`src/rtl/image_frame_loader.sv`:
```
// Captures an 8x8 binary image one row per cycle, signals the convolution stage when a
// frame is complete, and serves zero-padded pixel reads while the frame is held.
module image_frame_loader #(
  parameter int unsigned ROWS = 8,
  parameter int unsigned COLS = 8,
  parameter int unsigned CW   = 5
) (
  input  logic                 clk,
  input  logic                 reset,
  input  logic                 ena,
  input  logic [COLS-1:0]      in_data,
  input  logic                 in_valid,
  output logic                 in_ready,
  input  logic                 frame_abort,
  input  logic                 proc_done,
  input  logic signed [CW-1:0] rd_x,
  input  logic signed [CW-1:0] rd_y,
  output logic                 rd_pixel,
  output logic                 start_processing,
  output logic                 frame_loaded,
  output logic [3:0]           row_count
);

  localparam int unsigned XW = (COLS > 1) ? $clog2(COLS) : 1;
  localparam int unsigned YW = (ROWS > 1) ? $clog2(ROWS) : 1;

  typedef enum logic [1:0] {StLoad, StStart, StHold} state_e;

  state_e                   state;
  logic [ROWS-1:0][COLS-1:0] frame;
  logic                     accept;
  logic                     x_in, y_in;

  // ena gates readiness so a disabled loader never appears to take a row
  assign in_ready         = ena && !reset && (state == StLoad);
  assign accept           = in_ready && in_valid && !frame_abort;
  assign start_processing = ena && (state == StStart);
  assign frame_loaded     = (state != StLoad);

  always_ff @(posedge clk) begin
    if (reset) begin
      state     <= StLoad;
      row_count <= '0;
      frame     <= '0;
    end else if (ena) begin
      unique case (state)
        StLoad: begin
          if (frame_abort) begin
            row_count <= '0;
          end else if (accept) begin
            frame[row_count[YW-1:0]] <= in_data;
            row_count                <= row_count + 4'd1;
            if (row_count == 4'(ROWS - 1)) state <= StStart;
          end
        end
        StStart: state <= StHold;
        StHold: begin
          if (proc_done) begin
            row_count <= '0;
            state     <= StLoad;
          end
        end
        default: state <= StLoad;
      endcase
    end
  end

  // Sign bit set means negative coordinate, which pads to zero
  assign x_in = !rd_x[CW-1] && (rd_x < CW'(COLS));
  assign y_in = !rd_y[CW-1] && (rd_y < CW'(ROWS));

  always_comb begin
    rd_pixel = 1'b0;
    if (x_in && y_in) rd_pixel = frame[rd_y[YW-1:0]][rd_x[XW-1:0]];
  end

endmodule

```
`config.mk`:
```
export PLATFORM = ihp-sg13g2
export DESIGN_NAME = image_frame_loader
export DESIGN_NICKNAME = d
export VERILOG_FILES = /design/src/rtl/image_frame_loader.sv
export SDC_FILE = /design/constraint.sdc
export NUM_CORES = 1
export LEC_CHECK = 0
export BUFFER_PORTS_ARGS = -buffer_cell sg13g2_buf_2
export CAP_MARGIN = 20
export CORE_AREA = 18 18 185 155
export CTS_BUF_LIST = sg13g2_buf_4
export CTS_CLUSTER_DIAMETER = 100
export DETAILED_ROUTE_END_ITERATION = 16
export DIE_AREA = 0 0 203 173
export PLACE_DENSITY = 0.54
export SLEW_MARGIN = 20
export SYNTH_ARGS = -nofsm -noshare
export SYNTH_HDL_FRONTEND = slang
export SYNTH_SLANG_ARGS = --single-unit
```
`constraint.sdc`:
```
create_clock -name clk -period 1.6 [get_ports clk]
set_input_delay 0.08 -clock clk [delete_from_list [all_inputs] [get_ports clk]]
set_output_delay 0.08 -clock clk [all_outputs]
set_load 0.02 [all_outputs]
```
`ihp-sg13g2_excerpts/config.mk`:
```
# Some lines of ihp-sg13g2/config.mk
# The design's config.mk overrides what is set with ?=.
export DONT_USE_CELLS += \
sg13g2_lgcp_1 \
sg13g2_sighold \
sg13g2_slgcp_1 \
sg13g2_dfrbp_2
export IO_PLACER_V ?= Metal2
export IO_PLACER_H ?= Metal3
export MIN_ROUTING_LAYER    ?= Metal2
export MAX_ROUTING_LAYER    ?= Metal5
```
`ihp-sg13g2_excerpts/tech.lef`:
```
# Some lines of ihp-sg13g2/lef/sg13g2_tech.lef
LAYER Metal1
  TYPE ROUTING ;
  DIRECTION HORIZONTAL ;
  PITCH 0.42 ;
  WIDTH 0.16 ;
END Metal1
LAYER Metal2
  TYPE ROUTING ;
  DIRECTION VERTICAL ;
  PITCH 0.48 ;
  WIDTH 0.20 ;
END Metal2
LAYER Metal3
  TYPE ROUTING ;
  DIRECTION HORIZONTAL ;
  PITCH 0.42 ;
  WIDTH 0.20 ;
END Metal3
LAYER Metal4
  TYPE ROUTING ;
  DIRECTION VERTICAL ;
  PITCH 0.48 ;
  WIDTH 0.20 ;
END Metal4
LAYER Metal5
  TYPE ROUTING ;
  DIRECTION HORIZONTAL ;
  PITCH 0.42 ;
  WIDTH 0.20 ;
END Metal5
# Some lines of ihp-sg13g2/lef/sg13g2_stdcell.lef
SITE CoreSite
  CLASS CORE ;
  SIZE 0.48 BY 3.78 ;
END CoreSite
```
`ihp-sg13g2_excerpts/setRC.tcl`:
```
# Some lines of ihp-sg13g2/setRC.tcl
# Resistance in kohm and capacitance in pF, per um of wire. Final timing uses extracted values instead.
set_layer_rc -layer Metal2 -resistance 2.53519E-03 -capacitance 1.69121E-04
set_layer_rc -layer Metal3 -resistance 1.54329E-03 -capacitance 1.82832E-04
set_layer_rc -layer Metal4 -resistance 6.31424E-04 -capacitance 1.66454E-04
set_layer_rc -layer Metal5 -resistance 6.84051E-04 -capacitance 8.57431E-05
set_wire_rc -signal -resistance 2.07259E-03 -capacitance 1.73072E-04
set_wire_rc -clock -resistance 2.48603E-03 -capacitance 1.44812E-04
```
`ihp-sg13g2_excerpts/cells.lib`:
```
/* An excerpt, not the whole library; the values are those that the flow read. Cells: for some kinds
   of gate, the type with the most instances after synthesis of the first run. It also covers part
   of the worst setup path after synthesis of the first run. Delay tables are given for some arcs of
   that path. Of an arc's conditions, only those that set its delay on the path are kept. Further
   tables are examples, with their first few index points only. Other cells, attributes and tables
   are omitted. */
/* ihp-sg13g2/lib/sg13g2_stdcell_typ_1p20V_25C.lib */
library (sg13g2_stdcell_typ_1p20V_25C) {
  delay_model : table_lookup;
  capacitive_load_unit (1,pf);
  leakage_power_unit : "1pW";
  time_unit : "1ns";
  voltage_unit : "1V";
  nom_temperature : 25;
  nom_voltage : 1.2;
  operating_conditions (sg13g2_stdcell_typ_1p20V_25C) {
    process : 1;
    temperature : 25;
    voltage : 1.2;
  }
  lu_table_template (TIMING_DELAY_7x7ds1) {
    variable_1 : input_net_transition;
    variable_2 : total_output_net_capacitance;
  }
  power_lut_template (passive_POWER_7x1ds1) {
    variable_1 : input_transition_time;
  }
  cell (sg13g2_a21oi_1) {
    area : 9.072;
    cell_leakage_power : 114.477;
    pin (Y) {
      direction : "output";
      function : "!((A1*A2)+B1)";
    }
    pin (A1) {
      direction : "input";
      capacitance : 0.00301392;
    }
    pin (A2) {
      direction : "input";
      capacitance : 0.00304949;
    }
    pin (B1) {
      direction : "input";
      capacitance : 0.00287829;
    }
  }
  cell (sg13g2_dfrbpq_1) {
    area : 48.9888;
    cell_leakage_power : 510.516;
    pin (Q) {
      direction : "output";
      function : "IQ";
    }
    pin (CLK) {
      direction : "input";
      capacitance : 0.00276968;
      internal_power () {
        rise_power (passive_POWER_7x1ds1) {
          index_1 ("0.0186, 0.0966, 0.174");
          values ( \
            "0.0110468, 0.0106605, 0.0106869" \
          );
        }
      }
    }
    pin (D) {
      direction : "input";
      capacitance : 0.00141962;
    }
    pin (RESET_B) {
      direction : "input";
      capacitance : 0.00508666;
    }
    ff (IQ,IQN) {
      clear : "RESET_B'";
      clocked_on : "CLK";
      next_state : "D";
    }
  }
  cell (sg13g2_mux2_1) {
    area : 18.144;
    cell_leakage_power : 246.339;
    pin (X) {
      direction : "output";
      function : "(!S*A0)+(S*A1)";
      timing () {
        related_pin : "S";
        timing_sense : negative_unate;
        timing_type : combinational;
        when : "(A0 * !A1)";
        cell_fall (TIMING_DELAY_7x7ds1) {
          index_1 ("0.0186, 0.0966, 0.174, 0.3294, 0.6408, 1.263, 2.5074");
          index_2 ("0.001, 0.0234, 0.039, 0.0648, 0.108, 0.18, 0.3");
          values ( \
            "0.138607, 0.204684, 0.240811, 0.299048, 0.395457, 0.555442, 0.821987", \
            "0.171992, 0.237997, 0.274246, 0.332492, 0.428918, 0.58914, 0.855724", \
            "0.193266, 0.259153, 0.295551, 0.353757, 0.450214, 0.610351, 0.876965", \
            "0.223782, 0.289763, 0.326061, 0.384371, 0.480781, 0.640974, 0.90745", \
            "0.268417, 0.334422, 0.370815, 0.429111, 0.525507, 0.685743, 0.952196", \
            "0.330238, 0.396961, 0.433315, 0.491585, 0.588106, 0.748273, 1.01484", \
            "0.412935, 0.481315, 0.517845, 0.576458, 0.672935, 0.833431, 1.0999" \
          );
        }
      }
    }
    pin (A0) {
      direction : "input";
      capacitance : 0.00278055;
    }
    pin (A1) {
      direction : "input";
      capacitance : 0.00288461;
    }
    pin (S) {
      direction : "input";
      capacitance : 0.00505031;
    }
  }
  cell (sg13g2_nand2_1) {
    area : 7.2576;
    cell_leakage_power : 81.2456;
    pin (Y) {
      direction : "output";
      function : "!(A*B)";
    }
    pin (A) {
      direction : "input";
      capacitance : 0.00288593;
    }
    pin (B) {
      direction : "input";
      capacitance : 0.00297812;
    }
  }
  cell (sg13g2_nor2b_1) {
    area : 9.072;
    pin (Y) {
      direction : "output";
      function : "!(A+!B_N)";
      timing () {
        related_pin : "B_N";
        timing_sense : positive_unate;
        timing_type : combinational;
        cell_fall (TIMING_DELAY_7x7ds1) {
          index_1 ("0.0186, 0.0966, 0.174, 0.3294, 0.6408, 1.263, 2.5074");
          index_2 ("0.001, 0.0234, 0.039, 0.0648, 0.108, 0.18, 0.3");
          values ( \
            "0.0589287, 0.112919, 0.147915, 0.205441, 0.3015, 0.46138, 0.72774", \
            "0.0923238, 0.147495, 0.182569, 0.240117, 0.336242, 0.49602, 0.762228", \
            "0.113054, 0.169206, 0.204346, 0.261917, 0.358008, 0.517771, 0.78403", \
            "0.141796, 0.200574, 0.23575, 0.293502, 0.38953, 0.549345, 0.81555", \
            "0.180153, 0.243676, 0.279303, 0.336598, 0.432651, 0.592597, 0.858562", \
            "0.227179, 0.300972, 0.337455, 0.394904, 0.490573, 0.650177, 0.915576", \
            "0.280666, 0.371576, 0.412031, 0.471462, 0.567971, 0.728887, 0.994759" \
          );
        }
      }
    }
    pin (A) {
      direction : "input";
      capacitance : 0.00292348;
    }
    pin (B_N) {
      direction : "input";
      capacitance : 0.00226593;
    }
  }
  cell (sg13g2_or3_1) {
    area : 12.7008;
    pin (X) {
      direction : "output";
      function : "(A+B+C)";
      timing () {
        related_pin : "A";
        timing_sense : positive_unate;
        timing_type : combinational;
        cell_fall (TIMING_DELAY_7x7ds1) {
          index_1 ("0.0186, 0.0966, 0.174, 0.3294, 0.6408, 1.263, 2.5074");
          index_2 ("0.001, 0.0234, 0.039, 0.0648, 0.108, 0.18, 0.3");
          values ( \
            "0.132965, 0.207909, 0.245782, 0.305111, 0.401713, 0.561634, 0.828192", \
            "0.159973, 0.235072, 0.273302, 0.332383, 0.429097, 0.589222, 0.855583", \
            "0.178827, 0.255109, 0.293378, 0.352727, 0.449475, 0.60967, 0.876495", \
            "0.206622, 0.286128, 0.324857, 0.384753, 0.481679, 0.642128, 0.908467", \
            "0.24427, 0.330144, 0.37013, 0.430836, 0.528326, 0.689079, 0.955634", \
            "0.289258, 0.387902, 0.430569, 0.492616, 0.591322, 0.751431, 1.01868", \
            "0.342983, 0.462711, 0.511699, 0.57969, 0.682165, 0.843963, 1.11106" \
          );
        }
      }
    }
    pin (A) {
      direction : "input";
      capacitance : 0.00259423;
    }
    pin (B) {
      direction : "input";
      capacitance : 0.00252763;
    }
    pin (C) {
      direction : "input";
      capacitance : 0.00240308;
    }
  }
}
```
# The excerpt's cells in the synthesized netlist of the first run
# lib_cell count area_um2
set synth_cells_by_type {}
lappend synth_cells_by_type {nand2_1 95 689.5}
lappend synth_cells_by_type {dfrbpq_1 70 3429.2}
lappend synth_cells_by_type {a21oi_1 56 508.0}
lappend synth_cells_by_type {mux2_1 20 362.9}
lappend synth_cells_by_type {nor2b_1 17 154.2}
lappend synth_cells_by_type {or3_1 2 25.4}
lappend synth_cells_by_type {{types not in the excerpt (22)} 106 1433.3}
lappend synth_cells_by_type {total 366 6602.6}

# Worst setup path after synthesis of the first run, arc by arc
# Ideal clock, no wire load.
dict set report synth_launch {
  path_type {register -> register}
  launch_clock_arrival_ns 0.0000
}
# lib_cell arc edge_in_out in_slew_ns output_load_pF arc_delay_ns
set synth_path_arcs {}
lappend synth_path_arcs {dfrbpq_1 {CLK to Q} {rise to fall} 0.0000 0.0202 0.1922}
lappend synth_path_arcs {or3_1 {A to X} {fall to fall} 0.0695 0.0148 0.1968}
lappend synth_path_arcs {or3_1 {B to X} {fall to fall} 0.0695 0.0162 0.1975}
lappend synth_path_arcs {nor3_2 {C to Y} {fall to rise} 0.0750 0.0408 0.2469}
lappend synth_path_arcs {mux2_1 {S to X} {rise to fall} 0.2865 0.0022 0.2190}
lappend synth_path_arcs {nor2b_1 {B_N to Y} {fall to fall} 0.0331 0.0014 0.0662}
dict set report synth_path_end {
  t_arrival_ns 1.1186
  t_required_ns 1.4776
  setup_slack_ns 0.3591
}

==> results of run 1 <==
==> layout make-up <==
class	count	area share (%)
clock buffer	17	3.189
clock inverter	10	0.7034
inverter	8	0.5627
multi-input combinational	263	37.70
sequential	70	44.31
tie	70	6.565
timing repair buffer	64	6.964
==> metal layers <==
| layer | GRT usage, % | vias up | routed length [um] |
|---|---|---|---|
| Metal5 | 0 | - | 1 |
| Metal4 | 0 | 2 | 58 |
| Metal3 | 9.731 | 26 | 6926 |
| Metal2 | 12.66 | 1258 | 6895 |
| Metal1 | - | 1530 | - |
==> worst max-delay path: cells and delay by family <==
family | cells | cell delay [ns]
AND/OR/NAND/NOR | 4 | 0.66
buffers and inverters | 3 | 0.68
multiplexers | 1 | 0.20
==> flip-flops by register name, summed over array words and instances, names as in the netlist <==
name       count
frame         64
row_count      4
state          2
==> layout by cell type, fill, tap and decap left out <==
cell type	count
or4_1	1
and2_1	6
nand2_1	95
nand3_1	6
or3_1	2
and3_1	1
a22oi_1	1
nor3_1	6
nand2b_1	13
nor3_2	3
mux4_1	16
inv_1	18
nor2b_1	17
tiehi	70
a21oi_1	56
dfrbpq_1	70
mux2_1	20
dlygate4sd3_1	1
a221oi_1	1
buf_1	27
nor4_1	1
nand3b_1	2
buf_2	36
buf_4	17
o21ai_1	5
nor2_1	4
nand4_1	6
or2_1	1
==> metrics by stage <==
stage	std cells	setup WS (ns)	hold WS (ns)	utilization, %	power, mW
after floorplan	435	0.3591	0.1858	-	2.509
after global placement	474	0.2364	0.2628	32.74	2.569
after detailed placement	474	0.2130	0.2565	32.74	2.570
after CTS	502	0.1557	0.009488	34.14	3.404
after global routing	502	0.004673	0.002351	34.14	3.492
final	502	0.1520	0.02606	34.14	3.387
==> kinds of logic after synthesis <==
family	count (synthesis)
multiplexers	36
AND/OR/NAND/NOR	164
buffers and inverters	32
other	1
flip-flops	70
AO/OA/AOI/OAI	63
==> how the worst max path moves through the flow <==
stage          slack (ns)                      to                  start  cells after the start
6_report             0.15  frame[37]$_SDFFE_PP0P_                  reset                      8
5_1_grt             0.005  frame[23]$_SDFFE_PP0P_                  reset                      8
4_1_cts              0.16  frame[23]$_SDFFE_PP0P_                  reset                      8
3_5_place_dp         0.21  frame[37]$_SDFFE_PP0P_  state[1]$_SDFFE_PP0P_                      6
3_3_place_gp         0.24  frame[23]$_SDFFE_PP0P_  state[1]$_SDFFE_PP0P_                      6
2_1_floorplan        0.36  frame[36]$_SDFFE_PP0P_  state[1]$_SDFFE_PP0P_                      5
==> timing repair <==
item	CTS	global route
setup endpoints to repair	0	0
hold buffers	1	0
hold endpoints to repair	2	0
==> where the power goes <==
part           internal [mW]  switching (mW)
combinational         0.0767          0.0968
clock                  0.405           0.439
sequential              2.37         0.00218
total                   2.85           0.538
==> results.md, run 1 <==
* Vias at 2816
* Total setup violations reported at the end of the flow at 0
* Setup Skew at 0.005416 ns
* Number of unique standard cell types used by synthesis at 28
* Final critical path time including I/O delays and setup at 1.448 ns
* Worst IR Drop VDD at 7.842 mV
* Number of buffers inserted to repair setup after CTS at 0
* Min-Delay Path Depth at 3
* Starting DRC count in detailed routing at 182
* FF+latch count, synth at 70
* Top cells by area, synth: dfrbpq_1 52%, nand2_1 10%, mux4_1 9.2%, a21oi_1 7.7%, mux2_1 5.5%
* Post-synthesis simple-gate area fraction at 20.69%
* Buffer type at the clock tree root: buf_4
* Register area share after synthesis at 51.94%
* Post-synth top area cell: dfrbpq_1
* Cell row count at 36
* Cell with the most instances after synthesis: nand2_1
* RSZ-0062 raised after global routing: false
* Flip-flop and latch area at 0.003429 mm2
* Category of the worst setup path launch point: input pin
* Die area at 0.03512 mm2
* Share of post-route cells with drive strength above 1 at 11.16%
* Max capacitance violation total at 0
* CTS clk-pin slew, worst paths at 0.04 ns
* Violations in the final reports: max-fanout violations
* Mux cell area share after synthesis at 14.73%
* Pins over their fanout limit at 1
* Multi-input logic area at 0.002918 mm2
* Number of pins exceeding their max-slew limit in the final report at 0
* Critical register-to-register path startpoint: state[1]$_SDFFE_PP0P_
* Wire length of the first global-routing pass at 21.42 mm
* Count of fill cells added during filler insertion at 1506
* Most common library cells after synthesis: 95 x nand2_1, 70 x dfrbpq_1, 56 x a21oi_1, 20 x mux2_1, 18 x buf_1
* Synth top area share at 51.94%
* Peak per-stage delay on the critical path at 0.36 ns
* Diode insertion count for antenna repair at 0
* Fraction of synthesized cell area in xor and xnor cells at 0%
* Y dimension of the die at 173 um
* Dominant combinational cell family by area after synthesis: simple AND/OR/NAND/NOR gates
* Power per cell area at 437.7 mW/mm2
* All-Layer GR Usage at 5.525%
* Lkg Pwr at 950.3 nW
* Max H-tree Level at 4
* Avg Synthesized Cell Area at 18.04 um2
* Post-detail-place hpwl at 9.990 mm
* Clock Latency Late Sink at 0.29 ns
* Number of global-route vias before repair at 2952
* Number of buffers added by the clock tree synthesis step at 17
* Reg-to-Reg End: frame[37]$_SDFFE_PP0P_
* Routed vias/inst at 5.610
* Count of instances resized after the clock tree is built at 0
* Global placer's final weighted congestion at 0.5003
* Top_reg_cell synth: dfrbpq_1
* DRT Wirelength at 13.88 mm
* DRT antenna net count at 0
* Slowest library cell on the worst path: dlygate4sd3_1
* Num ports at 32
* Hold-critical path endpoint: frame[47]$_SDFFE_PP0P_
* TritonCTS clock tree: done
* Classification of the worst setup path: in -> reg
* Core Area at 0.02267 mm2
* Path class of the lowest-slack min-delay path: in -> reg
* Post-layout nets at 518
* Initial cell density of the core at 29.13%
* Number of cell instances on the worst register-to-register path at 6
* Count of input and output buffers at 31
* Cell area after layout at 0.007738 mm2
* Remaining global-route overflow at 0
* Drt drc at 0
* Achievable Freq at 0.6906 GHz
* Arrival @ worst endpoint at 1.62 ns
* Iteration count of the initial detailed-routing pass at 4
* Slew Limit Headroom at 88.21%
* Number of warning messages in the yosys log at 1
* Capturing element type of the critical path: flip-flop
* Final Hold Fails at 0
* Maximum fanout along the worst path at 7
* Final cycle utilization of the critical path at 90.50%
* Synthesized cell area at 0.006603 mm2
* Die boundary width at 203 um
* Placed Area at 0.007421 mm2
* Sinks on the clock net at 70
* Setup TNS at 0 ns
* Well-Tap Cells at 0
* Maximum number of pins on one net before global-route repair at 17
* Hold Startpoint: in_data[7]
* Synth-to-layout area growth at 17.20%
* Compound-gate portion of the synthesized area at 8.766%
* Longest Clk Path Bufs at 2
* Routed wirelength normalized by instance count at 27.65 um
* Chain of cells forming the critical path: dlygate4sd3_1 > buf_2 > nand3b_1 > or3_1 > nor3_2 > buf_1 > mux2_1 > nor2b_1
* Required time of the critical path at 1.77 ns
* Antenna violations before repair at 0
* Number of instances in the synthesized netlist at 366
* R2r setup slk at 0.19 ns
* Least-Margin Pin Slew at 0.2957 ns
* Result of the run: finished with violations
(Power assumes the default switching activity.)
==> run 2, diff against run 1 <==
==> constraint.sdc (replaced) <==
create_clock -name clk -period 1.7 [get_ports clk]
set_input_delay 0.085 -clock clk [delete_from_list [all_inputs] [get_ports clk]]
set_output_delay 0.085 -clock clk [all_outputs]
set_load 0.02 [all_outputs]
==> run 2 against run 1 <==
Net effect: the run still ends with max-fanout violations unresolved; sequential power down 6%; sequential share of layout area about the same; core utilization about the same; clock-buffer cell count unchanged; routed wire length down 0.94%; critical path depth unchanged; sequential cell count unchanged; via count up 1.1%; cell count unchanged; worst hold slack worse by 0.0052 ns; non-clock buffer count unchanged; largest cell class unchanged; largest power group unchanged; highest routed layer is now Metal4.
==> results.md, run 2 (synthesis gave the netlist of run 1 again) <==
* Result of the run: finished with violations
* Violations in the final reports: max-fanout violations
* Required time of the critical path at 1.86 ns
* Final core utilization at 34.13%
* Y dimension of the die at 173 um
* Sinks on the clock net at 70
* Num ports at 32
* Count of fill cells added during filler insertion at 1479
* Final critical path time including I/O delays and setup at 1.535 ns
* Cell Count Post-Placement at 474
* Achievable Freq at 0.6515 GHz
* Maximum fanout along the worst path at 7
* Well-Tap Cells at 0
* Diode insertion count for antenna repair at 0
* Longest Clk Path Bufs at 2
* Fin worst setup slack at 0.1652 ns
* Clock Latency Late Sink at 0.29 ns
* Category of the worst setup path launch point: input pin
* Vias at 2846
* Pins over their fanout limit at 1
* Number of pins exceeding their max-slew limit in the final report at 0
* Core Area at 0.02267 mm2
* Remaining global-route overflow at 0
* Total Power Consumption at 3.181 mW
* Setup Skew at 0.004403 ns
* Wire length of the first global-routing pass at 21.69 mm
* Slew Limit Headroom at 83.18%
* Placed Area at 0.007419 mm2
* Number of buffers inserted to repair setup after CTS at 0
* Worst IR Drop VDD at 6.676 mV
* Flip-flop count of the largest register, all copies and words added at 64
* Maximum number of pins on one net before global-route repair at 17
* Count of input and output buffers at 31
* Least-Margin Pin Slew at 0.4218 ns
* Antenna violations before repair at 0
* RSZ-0062 raised after global routing: false
* Registers with the most flip-flops: frame x64, row_count x4, state x2
* Drt drc at 0
* Cell row count at 36
* Final cell count without fillers at 502
* Top library cells by usage in the layout, fill and taps aside: 95 x nand2_1, 70 x dfrbpq_1, 70 x tiehi
* Most common library cell in the layout ignoring fill and taps: nand2_1
* Number of buffers added by the clock tree synthesis step at 17
* Cell area after layout at 0.007737 mm2
* All-Layer GR Usage at 5.509%
* Arrival @ worst endpoint at 1.70 ns
* Path class of the lowest-slack min-delay path: in -> reg
* Count of instances resized after the clock tree is built at 0
* R2r setup slk at 0.21 ns
* Min-Delay Path Depth at 3
* Setup TNS at 0 ns
* Lkg Pwr at 955.6 nW
* Number of cell instances on the worst register-to-register path at 6
* Final cycle utilization of the critical path at 90.28%
* Reg-to-Reg End: frame[18]$_SDFFE_PP0P_
* Share of post-route cells with drive strength above 1 at 10.36%
* Classification of the worst setup path: in -> reg
* Flip-flop and latch area at 0.003429 mm2
* Global placer's final weighted congestion at 0.5035
* Iteration count of the initial detailed-routing pass at 4
* DRT Wirelength at 13.75 mm
* Starting DRC count in detailed routing at 126
* Power per cell area at 411.1 mW/mm2
* Critical register-to-register path startpoint: state[1]$_SDFFE_PP0P_
* Synth-to-layout area growth at 17.18%
* TritonCTS clock tree: done
* Number of hold buffers added after cts at 1
* Register ranked first by flip-flop count: frame
* DRT antenna net count at 0
* Routed wirelength normalized by instance count at 27.39 um
* Routed vias/inst at 5.669
* Worst Hold Slack at 0.02082 ns
* Multi-input logic area at 0.002918 mm2
* Max H-tree Level at 4
* CTS clk-pin slew, worst paths at 0.04 ns
* Final Hold Fails at 0
* Max capacitance violation total at 0
* Number of global-route vias before repair at 3093
* Hold-critical path endpoint: frame[56]$_SDFFE_PP0P_
* Buffer type at the clock tree root: buf_4
* Die boundary width at 203 um
* Post-detail-place hpwl at 10.18 mm
* Setup slack at placement at 0.2065 ns
* Total setup violations reported at the end of the flow at 0
* Die area at 0.03512 mm2
* Initial cell density of the core at 29.13%
* Capturing element type of the critical path: flip-flop
* Post-layout nets at 518
* Hold Startpoint: in_data[0]
[run 2: cell types whose count changed in the layout (fill, tap and decap cells not counted)]
cell	delta
buf_2	-5
buf_1	+4
buf_4	+1
[run 2: layout make-up]
type | instances | share of cell area (%)
Tie cell | 70 | 6.567
Clock inverter | 10 | 0.7036
Clock buffer | 17 | 3.189
Sequential cell | 70 | 44.32
Inverter | 8 | 0.5629
Timing Repair Buffer | 64 | 6.942
Multi-Input combinational cell | 263 | 37.71
[run 2: how the worst max path moves through the flow]
stage | start | end | cells past startpoint
after global placement | state[1]$_SDFFE_PP0P_ | frame[23]$_SDFFE_PP0P_ | 6
after detailed placement | state[1]$_SDFFE_PP0P_ | frame[18]$_SDFFE_PP0P_ | 6
final | reset | frame[18]$_SDFFE_PP0P_ | 8
after CTS | reset | frame[18]$_SDFFE_PP0P_ | 8
after global routing | reset | frame[17]$_SDFFE_PP0P_ | 8
after floorplan | state[1]$_SDFFE_PP0P_ | frame[36]$_SDFFE_PP0P_ | 5
[run 2: worst max-delay path, stage by stage]
cell	delay, ns
dlygate4sd3_1	0.36
buf_2	0.11
nand3b_1	0.21
nor3_1	0.26
nand3_1	0.17
buf_1	0.23
mux2_1	0.19
nor2b_1	0.09
[run 2: metal layers]
metal	part of all wire, %	GRT usage (%)	wire [um]
Metal2	48	12.46	6634
Metal3	51	9.828	6984
Metal4	0.96	0	132
Metal5	0	0	0
[run 2: where the power goes]
group          switching, mW  total, mW  internal (mW)
combinational         0.0904      0.163         0.0729
clock                  0.406      0.788          0.381
sequential           0.00217       2.23           2.23
==> run 3, diff against run 2 <==
--- a/config.mk
+++ b/config.mk
@@ -7,12 +7,12 @@
 export LEC_CHECK = 0
 export BUFFER_PORTS_ARGS = -buffer_cell sg13g2_buf_2
 export CAP_MARGIN = 20
-export CORE_AREA = 18 18 185 155
+export CORE_AREA = 18 18 173 145
 export CTS_BUF_LIST = sg13g2_buf_4
 export CTS_CLUSTER_DIAMETER = 100
 export DETAILED_ROUTE_END_ITERATION = 16
-export DIE_AREA = 0 0 203 173
-export PLACE_DENSITY = 0.54
+export DIE_AREA = 0 0 191 163
+export PLACE_DENSITY = 0.6
 export SLEW_MARGIN = 20
 export SYNTH_ARGS = -nofsm -noshare
 export SYNTH_HDL_FRONTEND = slang
==> run 3 against run 2 <==
Net effect: the flow still finishes with violations (max-fanout violations); worst setup slack better by 0.050 ns; clock-buffer cell count unchanged; clock skew up 0.0020 ns; via count up 0.28%; largest cell class unchanged; critical endpoint is now frame[21]$_SDFFE_PP0P_.
==> results.md, run 3 (synthesis gave the netlist of run 1 again) <==
* Violations in the final reports: max-fanout violations
* Post-detail-place hpwl at 9.861 mm
* Final cycle utilization of the critical path at 87.34%
* Clock Latency Late Sink at 0.29 ns
* Cell area after layout at 0.007686 mm2
* Wire length of the first global-routing pass at 20.71 mm
* Number of buffers added by the clock tree synthesis step at 17
* Vias at 2854
* Top library cells by usage in the layout, fill and taps aside: 95 x nand2_1, 70 x dfrbpq_1, 70 x tiehi
* Capturing element type of the critical path: flip-flop
* Setup TNS at 0 ns
* Max capacitance violation total at 0
* Classification of the worst setup path: reg -> reg
* Die boundary width at 191 um
* Num ports at 32
* Register ranked first by flip-flop count: frame
* RSZ-0062 raised after global routing: false
* Pins over their fanout limit at 1
* Required time of the critical path at 1.87 ns
* Core Area at 0.01928 mm2
* R2r setup slk at 0.22 ns
* Path class of the lowest-slack min-delay path: in -> reg
* All-Layer GR Usage at 6.077%
* CTS clk-pin slew, worst paths at 0.04 ns
* Drt drc at 0
* Slew Limit Headroom at 83.89%
* Synth-to-layout area growth at 16.41%
* Maximum fanout along the worst path at 7
* Category of the worst setup path launch point: flip-flop
* Count of input and output buffers at 31
* Setup Skew at 0.006400 ns
* Antenna violations before repair at 0
* Sinks on the clock net at 70
* Number of hold buffers added after cts at 0
* Cell row count at 33
* DRT antenna net count at 0
* Achievable Freq at 0.6735 GHz
* Diode insertion count for antenna repair at 0
* Y dimension of the die at 163 um
* Lkg Pwr at 749.8 nW
* Well-Tap Cells at 0
* Power per cell area at 414.4 mW/mm2
* Max H-tree Level at 4
* Die area at 0.03113 mm2
* Count of instances resized after the clock tree is built at 0
* Maximum number of pins on one net before global-route repair at 17
* Routed vias/inst at 5.754
* Iteration count of the initial detailed-routing pass at 4
* Initial cell density of the core at 34.25%
* Result of the run: finished with violations
* Flip-flop count of the largest register, all copies and words added at 64
* Number of global-route vias before repair at 3041
* Count of fill cells added during filler insertion at 1197
* Number of buffers inserted to repair setup after CTS at 0
* TritonCTS clock tree: done
* Placed Area at 0.007385 mm2
* Remaining global-route overflow at 0
* Registers with the most flip-flops: frame x64, row_count x4, state x2
* Number of pins exceeding their max-slew limit in the final report at 0
* Share of post-route cells with drive strength above 1 at 10.69%
* Final Hold Fails at 0
* Worst IR Drop VDD at 8.485 mV
* Buffer type at the clock tree root: buf_4
* Least-Margin Pin Slew at 0.4038 ns
* DRT Wirelength at 13.48 mm
* Final critical path time including I/O delays and setup at 1.485 ns
* Most common library cell in the layout ignoring fill and taps: nand2_1
* Routed wirelength normalized by instance count at 27.18 um
* Post-layout nets at 512
* Arrival @ worst endpoint at 1.65 ns
* Total setup violations reported at the end of the flow at 0
* Longest Clk Path Bufs at 2
* Starting DRC count in detailed routing at 158
* Global placer's final weighted congestion at 0.4906
-- run 3: cell count changes in the layout (fill, tap and decap cells not counted) --
cell,previous run,this run
buf_1,31,25
dlygate4sd3_1,1,0
buf_2,31,32
-- run 3: worst paths after layout --
check / from / end / cells past startpoint
worst max-delay path: state[1]$_SDFFE_PP0P_ / frame[21]$_SDFFE_PP0P_ / 6
worst min-delay path: in_data[3] / frame[11]$_SDFFE_PP0P_ / 3
worst max register to register: state[1]$_SDFFE_PP0P_ / frame[21]$_SDFFE_PP0P_ / 6
worst min register to register: frame[6]$_SDFFE_PP0P_ / frame[6]$_SDFFE_PP0P_ / 2
-- run 3: layout make-up --
cell class,count,area (um2),share of cell area (%)
Timing Repair Buffer,58,486.3,6.327
Clock inverter,10,54.43,0.7082
Multi-Input combinational cell,263,2918,37.96
Tie cell,70,508.0,6.610
Sequential cell,70,3429,44.62
Clock buffer,17,246.8,3.211
Inverter,8,43.55,0.5666
-- run 3: worst max-delay path, cell delays in order, from the launching register on --
cell	delay (ns)
dfrbpq_1	0.23
or3_1	0.22
nor3_1	0.27
nand3_1	0.19
buf_1	0.20
mux2_1	0.17
nor2b_1	0.09
-- run 3: report_power, final --
part | internal, mW | total, mW | switching (mW)
Clock | 0.382 | 0.796 | 0.414
Combinational | 0.0710 | 0.161 | 0.0896
Sequential | 2.23 | 2.23 | 0.00204
-- run 3: stage by stage --
step	worst slack, ns	hold slack [ns]	cells	total power, mW	util (%)
final	0.2152	0.03061	496	3.185	39.86
after global routing	0.09693	0.009456	496	3.287	39.86
after CTS	0.2077	0.02023	496	3.199	39.86
after detailed placement	0.2310	0.2904	469	2.417	38.30
after global placement	0.2326	0.2856	469	2.415	38.30
after floorplan	0.4591	0.1908	435	2.361	-
-- run 3: routing by layer --
metal   wire, um  up-vias  track usage (%)  share of wire, %
Metal4       252        2                0               1.9
Metal1         -     1513                -                 -
Metal3      6484       41            10.57                48
Metal2      6723     1298            14.12                50
Metal5        21        -                0              0.16
